[config.mk]
export PLATFORM = asap7
export DESIGN_NAME = cpu_sequencer
export DESIGN_NICKNAME = d
export VERILOG_FILES = /design/src/rtl/cpu_seq_pkg.sv /design/src/rtl/seq_pc_reg.sv /design/src/rtl/cpu_sequencer.sv
export SDC_FILE = /design/constraint.sdc
export NUM_CORES = 1
export LEC_CHECK = 0
export ABC_AREA = 1
export BUFFER_PORTS_ARGS = -buffer_cell BUFx4_ASAP7_75t_R
export CAP_MARGIN = 20
export CORE_UTILIZATION = 35
export CORNER = TC
export DETAILED_ROUTE_END_ITERATION = 6
export GPL_TIMING_DRIVEN = 1
export PLACE_DENSITY = 0.61
export SLEW_MARGIN = 15
export SYNTH_ARGS = -nofsm -noshare
export SYNTH_HDL_FRONTEND = slang
export SYNTH_SLANG_ARGS = --single-unit
[constraint.sdc]
# times in ps, capacitances in fF
create_clock -name clk -period 290 [get_ports clk]
set_input_delay 14.5 -clock clk [delete_from_list [all_inputs] [get_ports clk]]
set_output_delay 14.5 -clock clk [all_outputs]
set_load 5 [all_outputs]
[src/rtl/cpu_seq_pkg.sv]
// ============================================================================
// cpu_seq_pkg : shared types and constants for the fetch/execute sequencer
// Revision    : 1.0
// ============================================================================
`default_nettype none

package cpu_seq_pkg;

  typedef enum logic [2:0] {
    ST_IDLE   = 3'd0,
    ST_FETCH1 = 3'd1,
    ST_FETCH2 = 3'd2,
    ST_EXEC   = 3'd3,
    ST_WB     = 3'd4,
    ST_HALT   = 3'd5
  } seq_state_t;

  localparam logic [7:0] HALT_OPCODE_DEFAULT = 8'h0F;
  localparam logic [7:0] PC_INC              = 8'd2;

endpackage

`default_nettype wire

[src/rtl/seq_pc_reg.sv]
// ============================================================================
// seq_pc_reg : program counter with reset load, +2 advance and jump select
// Revision   : 1.0
// ============================================================================
`default_nettype none

module seq_pc_reg
  import cpu_seq_pkg::*;
#(
  parameter logic [7:0] RESET_PC = 8'h00
) (
  input  logic       clk,
  input  logic       reset,
  input  logic       advance,
  input  logic       jump,
  input  logic [7:0] target,
  output logic [7:0] pc
);

  logic [7:0] pc_d;
  logic [7:0] pc_q;

  // 8-bit add wraps 8'hFE to 8'h00 naturally
  always_comb begin
    pc_d = pc_q;
    if (advance) begin
      pc_d = jump ? target : (pc_q + PC_INC);
    end
  end

  always_ff @(posedge clk) begin
    if (reset) begin
      pc_q <= RESET_PC;
    end else begin
      pc_q <= pc_d;
    end
  end

  assign pc = pc_q;

endmodule

`default_nettype wire

[src/rtl/cpu_sequencer.sv]
// ============================================================================
// cpu_sequencer : two-byte fetch / execute / write-back sequencer with PC
// Optional      : CPU_SEQ_SINGLE_STEP_EN adds a single-step input
// Revision      : 1.0
// ============================================================================
`default_nettype none

module cpu_sequencer
  import cpu_seq_pkg::*;
#(
  parameter logic [7:0] RESET_PC    = 8'h00,
  parameter logic [7:0] HALT_OPCODE = HALT_OPCODE_DEFAULT
) (
  input  logic        clk,
  input  logic        reset,
  input  logic        run,
  input  logic        halt_req,
`ifdef CPU_SEQ_SINGLE_STEP_EN
  input  logic        step,
`endif
  output logic        rom_req,
  output logic [7:0]  rom_addr,
  input  logic [7:0]  rom_rdata,
  input  logic        rom_ready,
  input  logic        jump_cond,
  output logic [7:0]  opcode1,
  output logic [7:0]  opcode2,
  output logic        exec_stb,
  output logic        wb_stb,
  output logic [7:0]  pc,
  output logic        halted,
  output logic [15:0] retire_cnt
);

  seq_state_t  state_q, state_d;
  logic [7:0]  opcode1_q, opcode1_d;
  logic [7:0]  opcode2_q, opcode2_d;
  logic [15:0] retire_cnt_q, retire_cnt_d;
  logic [7:0]  pc_w;

`ifdef CPU_SEQ_SINGLE_STEP_EN
  logic step_mode_q, step_mode_d;
  logic step_prev_q, step_prev_d;
  logic step_go_w;

  // Only a rising step launches an instruction, so a held step runs one.
  assign step_go_w = step && !step_prev_q && !run;
`endif

  always_comb begin
    state_d      = state_q;
    opcode1_d    = opcode1_q;
    opcode2_d    = opcode2_q;
    retire_cnt_d = retire_cnt_q;
`ifdef CPU_SEQ_SINGLE_STEP_EN
    step_mode_d  = step_mode_q;
    step_prev_d  = step;
`endif
    case (state_q)
      ST_IDLE: begin
        if (run) state_d = ST_FETCH1;
      end
      ST_FETCH1: begin
        if (rom_ready) begin
          opcode1_d = rom_rdata;
          state_d   = ST_FETCH2;
        end
      end
      ST_FETCH2: begin
        if (rom_ready) begin
          opcode2_d = rom_rdata;
          state_d   = ST_EXEC;
        end
      end
      ST_EXEC: begin
        state_d = ST_WB;
      end
      ST_WB: begin
        retire_cnt_d = retire_cnt_q + 16'd1;
        if ((opcode1_q == HALT_OPCODE) || halt_req || !run) begin
          state_d = ST_HALT;
        end else begin
          state_d = ST_FETCH1;
        end
`ifdef CPU_SEQ_SINGLE_STEP_EN
        if (step_mode_q) state_d = ST_HALT;
        step_mode_d = 1'b0;
`endif
      end
      ST_HALT: begin
        if (run && !halt_req) begin
          state_d = ST_FETCH1;
        end
`ifdef CPU_SEQ_SINGLE_STEP_EN
        else if (step_go_w) begin
          state_d     = ST_FETCH1;
          step_mode_d = 1'b1;
        end
`endif
      end
      default: begin
        state_d = ST_IDLE;
      end
    endcase
  end

  always_ff @(posedge clk) begin
    if (reset) begin
      state_q      <= ST_IDLE;
      opcode1_q    <= 8'h00;
      opcode2_q    <= 8'h00;
      retire_cnt_q <= 16'h0000;
`ifdef CPU_SEQ_SINGLE_STEP_EN
      step_mode_q  <= 1'b0;
      step_prev_q  <= 1'b0;
`endif
    end else begin
      state_q      <= state_d;
      opcode1_q    <= opcode1_d;
      opcode2_q    <= opcode2_d;
      retire_cnt_q <= retire_cnt_d;
`ifdef CPU_SEQ_SINGLE_STEP_EN
      step_mode_q  <= step_mode_d;
      step_prev_q  <= step_prev_d;
`endif
    end
  end

  seq_pc_reg #(
    .RESET_PC (RESET_PC)
  ) u_pc (
    .clk     (clk),
    .reset   (reset),
    .advance (state_q == ST_WB),
    .jump    (jump_cond),
    .target  (opcode2_q),
    .pc      (pc_w)
  );

  assign rom_req    = (state_q == ST_FETCH1) || (state_q == ST_FETCH2);
  assign rom_addr   = (state_q == ST_FETCH2) ? (pc_w + 8'd1) : pc_w;
  assign exec_stb   = (state_q == ST_EXEC);
  assign wb_stb     = (state_q == ST_WB);
  assign halted     = (state_q == ST_HALT);
  assign opcode1    = opcode1_q;
  assign opcode2    = opcode2_q;
  assign pc         = pc_w;
  assign retire_cnt = retire_cnt_q;

endmodule

`default_nettype wire

==> flow_summary.toml, run 1 <==
[timing]
fin_setup_tns_ps = 0
tightestPinTransition_ps = 72.3
period_needed_ps = 282
rsz0062_at_grt = "yes"
finalSetupViolations = 0
slew_violations = 0
layout_setup_ws_ps = 8.18
slew_headroom_pct = 77.4
fin_crit_sh_pct = 97.2
finalHoldViolations = 0
max_freq_ghz = 3.55
fin_skew_ps = 7.66

[floorplanning]
die-area_um2 = 149
fp.coreArea_um2 = 101
start_util_pct = 36.0
ios = 66
die_y_um = 12.2
die_w_um = 12.2
fp-row-count = 37

[cells_and_area]
instances_no_fill = 484
diodes = 0
area_growth_pct = 33.9
multi_input_area_um2 = 20.6
fill_cells = 548
final_layout_size_suffix_gt1_share_pct = 40.7
fin_nets = 423
register_area_um2 = 12.5

[global_routing]
grt_usage_pct = 6.42
overflow = 0
grt_pass1_wl_um = 1250
grt_pass1_vias = 2764
grt_max_degree = 21

[flow_run]
maxCapViolCount = 0

[yosys]
ys_seq_area_share_pct = 34.3
synth-seq-cells = 43
syn_nets = 322
syn_area_um2 = 36.6
synth_area_per_cell_um2 = 0.119
syn_inst = 308
ys_types = 29
synth_warnings = 1

[clock_network]
cts.clk_slew.worst_paths_ps = 47
cts_max_path_buffers = 2
numClockSinks = 43
numCtsBuffers = 5
cts_tree = "done"
cts.htree.levels = 2
clock_latency_ps = 58
cts_root_buf = "BUFx2"

[setup_path]
cp.required_ps = 276
crit_fanout = 3
crit_type = "register to output port"
start_kind = "register"
crit_start = "u_pc.pc[1]"
cp.arrival_ps = 267
cp-end-kind = "output port"
r2r-start = "state_q[1]"

[drt]
viasPerCell = 5.81
wl_um = 774
wl_m2_um = 332
dr_wl_m3_um = 355
drt_iter0_markers = 32
drc = 0
wl_per_cell_um = 1.60
firstDrtPassIters = 4
m4_length_um = 52
num_vias = 2810
antenna_left = 0
routed.top_layer = "M5"

[pwr]
p_leak_nw = 51.2
vdd_drop_max_v = 0.00336
p_per_area_mw_per_mm2 = 12400

[place]
place_worst_setup_slack_ps = 23.0
dp_hpwl_um = 603
place_inst = 444
place.gp.congestion = 0.521
io_buffers = 65

[status]
outcome = "complete, no violations"

[min_path]
hold_class = "input port to register"
min_from = "rom_rdata[3]"
[repair_timing]
action,in CTS,in global routing
setup buffers,10,7
gates resized for setup,11,5
hold buffers,15,0
endpoints found under the hold margin,28,0
pin swaps,3,4
setup endpoints to repair,8,6
[routing by layer]
metal	vias to the layer above	track usage, %
M2	1485	15.1
M4	38	1.87
M6	0	0
M1	1175	-
M5	0	2.35
M3	112	12.1
M7	-	0
[synth_stat cells]
master	instances	area, um^2
INVx1	57	2.49
NAND2x1	50	4.37
DFFHQNx1	43	12.5
NOR2x1	26	2.27
OA211x2	18	2.10
AOI21x1	17	1.98
OAI21x1	13	1.52
AND2x2	11	0.962
AND3x1	11	0.962
AO21x1	10	0.875
BUFx2	6	0.437
OA21x2	5	0.510
OR3x1	5	0.437
NOR2x2	4	0.583
NOR3x1	4	0.642
XOR2x2	4	0.642
AOI22x1	3	0.437
INVx2	3	0.175
NAND2x2	3	0.437
AOI211x1	2	0.350
BUFx3	2	0.175
BUFx6f	2	0.292
NAND3x1	2	0.321
OR4x1	2	0.204
AO22x1	1	0.131
AOI221x1	1	0.204
BUFx4f	1	0.117
INVx4	1	0.0875
NAND3x2	1	0.292
[layout make-up]
cell class | instances | share of cell area, %
Sequential cell | 43 | 25.6
Inverter | 61 | 5.72
Multi-Input combinational cell | 193 | 42.0
Clock buffer | 6 | 1.16
Tap cell | 74 | 4.41
Timing Repair Buffer | 105 | 20.7
Clock inverter | 2 | 0.357
[worst paths after layout]
| path | end | depth (start not counted) | slack [ps] |
|---|---|---|---|
| max | rom_addr[7] | 7 | 8 |
| min | opcode1[3] | 3 | 5 |
| max reg2reg | retire_cnt[12] | 9 | 22 |
| min reg2reg | retire_cnt[1] | 1 | 56 |
[cell families (layout without fill, tap and decap cells)]
kind of cell | count (synthesis) | after routing | synth area share (%)
flip-flops | 43 | 43 | 34.3
XOR/XNOR | 4 | 4 | 1.76
AND/OR/NAND/NOR | 119 | 119 | 31.4
buffers and inverters | 72 | 174 | 10.3
AO/OA/AOI/OAI | 70 | 70 | 22.2
[metrics by stage]
step / power, mW / area, um^2 / utilization [%] / hold slack (ps)
after floorplan: 0.426 / 36.6 / - / 26.0
after CTS: 0.601 / 48.2 / 47.5 / 4.65
after global routing: 0.625 / 49.0 / 48.3 / 1.46
after global placement: 0.490 / 45.0 / 44.4 / 51.2
final: 0.605 / 49.0 / 48.3 / 5.16
after detailed placement: 0.490 / 45.0 / 44.4 / 51.7
[sequential cells by signal, summed over array words and instances (netlist names)]
register,count
u_pc.pc,8
state_q,3
opcode2,8
retire_cnt,16
opcode1,8
[critical path, cell delays in order (launching register included)]
cell and delay, ps:
DFFHQNx1 69, NOR2x2 20, NAND2x2 17, NOR2x2 15
NAND2x1 20, NOR2x1 14, XOR2x2 35, BUFx6f 19
[power breakdown]
group | total (mW) | switching [mW] | internal (mW)
Sequential | 0.234 | 0.0193 | 0.215
Clock | 0.100 | 0.0645 | 0.0358
Combinational | 0.270 | 0.147 | 0.124
Total | 0.605 | 0.231 | 0.374
[cells in the final DEF, fill, tap and decap left out, types with 2 or more instances in the layout]
cell type / n
AOI22x1: 3
OA21x2: 5
OR3x1: 5
OA211x2: 18
NOR2x1: 25
NAND3x1: 2
AND2x2: 9
BUFx4: 60
NOR3x1: 4
AND3x1: 10
BUFx3: 23
BUFx2: 20
OR4x1: 2
AO21x1: 10
INVx2: 3
INVx4: 2
INVx1: 56
DFFHQNx1: 43
XOR2x2: 4
AOI211x1: 2
OAI21x1: 13
NAND2x1: 49
NAND2x2: 4
NOR2x2: 5
BUFx6f: 3
BUFx4f: 4
AOI21x1: 17
AND2x4: 2
Power figures use the tool's default switching activity.
==> run 2: changes to the inputs <==
--- a/config.mk
+++ b/config.mk
@@ -5,15 +5,16 @@
 export SDC_FILE = /design/constraint.sdc
 export NUM_CORES = 1
 export LEC_CHECK = 0
-export ABC_AREA = 1
 export BUFFER_PORTS_ARGS = -buffer_cell BUFx4_ASAP7_75t_R
 export CAP_MARGIN = 20
 export CORE_UTILIZATION = 35
 export CORNER = TC
 export DETAILED_ROUTE_END_ITERATION = 6
 export GPL_TIMING_DRIVEN = 1
-export PLACE_DENSITY = 0.61
+export PLACE_DENSITY = 0.57
 export SLEW_MARGIN = 15
 export SYNTH_ARGS = -nofsm -noshare
 export SYNTH_HDL_FRONTEND = slang
+export SYNTH_HIERARCHICAL = 1
+export SYNTH_MINIMUM_KEEP_SIZE = 0
 export SYNTH_SLANG_ARGS = --single-unit
==> run 2 against run 1 <==
Against the previous run: the flow now finishes with violations (negative setup slack); die area is 8.3% lower; global-route usage hardly changed; clock skew is 2.0 ps lower; sequential share of layout area is 2.3 points higher; via count is 6.2% lower; synthesized cell count is 12% lower; flip-flop and latch count stayed put; synthesized area is 9.9% lower; largest cell class unchanged.
==> flow_summary.toml, run 2 <==
[min_path]
hold_class = "input port to register"
min_from = "jump_cond"

[place]
place_inst = 410
io_buffers = 65
dp_hpwl_um = 553
place_worst_setup_slack_ps = 9.06
place.gp.congestion = 0.530
placed_area_um2 = 41.9

[clock_network]
cts_max_path_buffers = 2
numCtsBuffers = 5
cts_root_buf = "BUFx2"
cts.clk_slew.worst_paths_ps = 41
numClockSinks = 43
clock_latency_ps = 56
cts.htree.levels = 2
cts_tree = "done"

[yosys]
yosys.area.top_type_share_pct = 38.1
ys_types = 30
synth.most_common_cell = "INVx1"
ys_seq_area_share_pct = 38.1
synth_top_area_cell = "DFFHQNx1"
syn_nets = 286
synth-seq-cells = 43
ys.flop_type = "DFFHQNx1"
synth_common_cells = "INVx1 (51), DFFHQNx1 (43), AO21x1 (26)"
syn_area_um2 = 32.9
async_reset_ff_share_pct = 0
syn_inst = 272
synth_warnings = 33
synth_area_per_cell_um2 = 0.121
synth_area_leaders = "DFFHQNx1 (38%), AO21x1 (6.9%), INVx1 (6.8%)"

[status]
violations = "negative setup slack"
outcome = "finished, violations left"

[drt]
drt_iter0_markers = 47
wl_per_cell_um = 1.68
firstDrtPassIters = 4
num_vias = 2636
antenna_left = 0
wl_um = 727
drc = 0
viasPerCell = 6.07

[timing]
slew_violations = 0
fin_skew_ps = 5.67
fin_crit_sh_pct = 105
finalSetupViolations = 4
layout_setup_ws_ps = -14.4
tightestPinTransition_ps = 69.4
rsz0062_at_grt = "yes"
fin_setup_tns_ps = -34.5
fin_hold_ws_ps = 3.37
period_needed_ps = 304
max_freq_ghz = 3.28
finalHoldViolations = 0
slew_headroom_pct = 78.3

[floorplanning]
fp-row-count = 35
die-area_um2 = 137
start_util_pct = 36.1
die_y_um = 11.7
ios = 66
die_w_um = 11.7
fp.coreArea_um2 = 91.3

[global_routing]
grt_usage_pct = 6.43
grt_max_degree = 26
overflow = 0
grt_pass1_vias = 2436
use_m3_pct = 12.1
m4_usage_pct = 1.94
use_m2_pct = 15.3
top_usage_layer = "M2"
grt_pass1_wl_um = 1150

[setup_path]
cp.arrival_ps = 290
cpMaxStageDelayCell = "DFFHQNx1"
worst_path_most_repeated_cell = "AND3x4"
r2r_cells = 6
cp.required_ps = 276
endpoint = "rom_addr[7]"
crit_path_max_incr_delay_ps = 61
r2r-start = "state_q[1]"
r2r_slack_ps = 10
crit_chain = "AND2x2 -> AND3x4 -> AND3x4 -> AND5x2 -> XOR2x2 -> BUFx6f"
crit_type = "register to output port"
start_kind = "register"
timing.rr.end = "retire_cnt[14]"
cp-end-kind = "output port"
crit_fanout = 4
crit_start = "state_q[2]"

[cells_and_area]
final_cell_mix = "BUFx4 (59), INVx1 (49), DFFHQNx1 (43), AO21x1 (26), BUFx3 (21)"
final_common_cell = "BUFx4"
design_area_um2 = 44.9
instances_no_fill = 434
largest_register_ffs = 16
area_growth_pct = 36.4
post-route-util_pct = 49.2
fin_nets = 377
diodes = 0
final_layout_size_suffix_gt1_share_pct = 45.3

[pwr]
p_leak_nw = 50.7
p_per_area_mw_per_mm2 = 8220
vdd_drop_max_v = 0.00248
finalPower_uw = 369

[flow_run]
maxCapViolCount = 0
[run 2: cell types whose count changed in the layout (fill, tap and decap cells not counted), sizes merged, moves of 4 or more]
cell / previous run / this run
BUF: 111 / 105
OR4: 2 / 8
NOR2: 30 / 5
AOI21: 17 / 6
AND3: 11 / 21
NAND2: 53 / 20
OAI21: 13 / 7
AO21: 10 / 26
OR2: 0 / 6
OR3: 5 / 9
NOR3: 4 / 0
INV: 63 / 51
XNOR2: 0 / 6
[run 2: layer usage]
layer | share of wire [%] | vias up | routed length [um]
M2 | 42 | 1373 | 307
M7 | 0 | - | 0
M3 | 46 | 128 | 333
M5 | 4.8 | 0 | 35
M4 | 7.0 | 40 | 51
M6 | 0 | 0 | 0
M1 | - | 1095 | -
[run 2: area by class of cell]
type                       count  area, um^2
clock buffer                   8        1.04
multi-input combinational    165        17.5
timing repair buffer          97        9.51
fill                         475        46.4
tap                           70        2.04
inverter                      51        2.26
sequential                    43        12.5
[run 2: worst min path at each step]
stage / endpoint / cells after the start / slack [ps]
finish: u_pc/pc[3] / 3 / 3
global route: u_pc/pc[3] / 3 / 2
detailed placement: state_q[1] / 2 / 47
global placement: state_q[1] / 2 / 47
floorplan: state_q[1] / 1 / 9
CTS: u_pc/pc[3] / 3 / 1
[run 2: what timing repair did]
item / CTS / global route
hold buffers: 11 / 0
endpoints found under the setup margin: 6 / 5
hold endpoints to repair: 24 / 0
setup buffers: 5 / 0
pin swaps: 5 / 1
gates resized for setup: 12 / 4
[run 2: power by group]
part	internal, mW	switching [mW]
logic	0.0301	0.0329
clock network	0.0642	0.0597
registers	0.181	0.00169
[run 2: cell families after synthesis]
logic type | count (synthesis) | synth area share, %
buf+inv | 64 | 10.1
simple gates | 85 | 23.9
xor+xnor | 12 | 5.84
compound gates | 68 | 22.0
flops | 43 | 38.1
[run 2: worst max-delay path, delay by kind of cell, from the launching register on]
family	cells	cell delay [ps]
flops	1	61
simple gates	4	124
buf+inv	1	20
xor+xnor	1	29
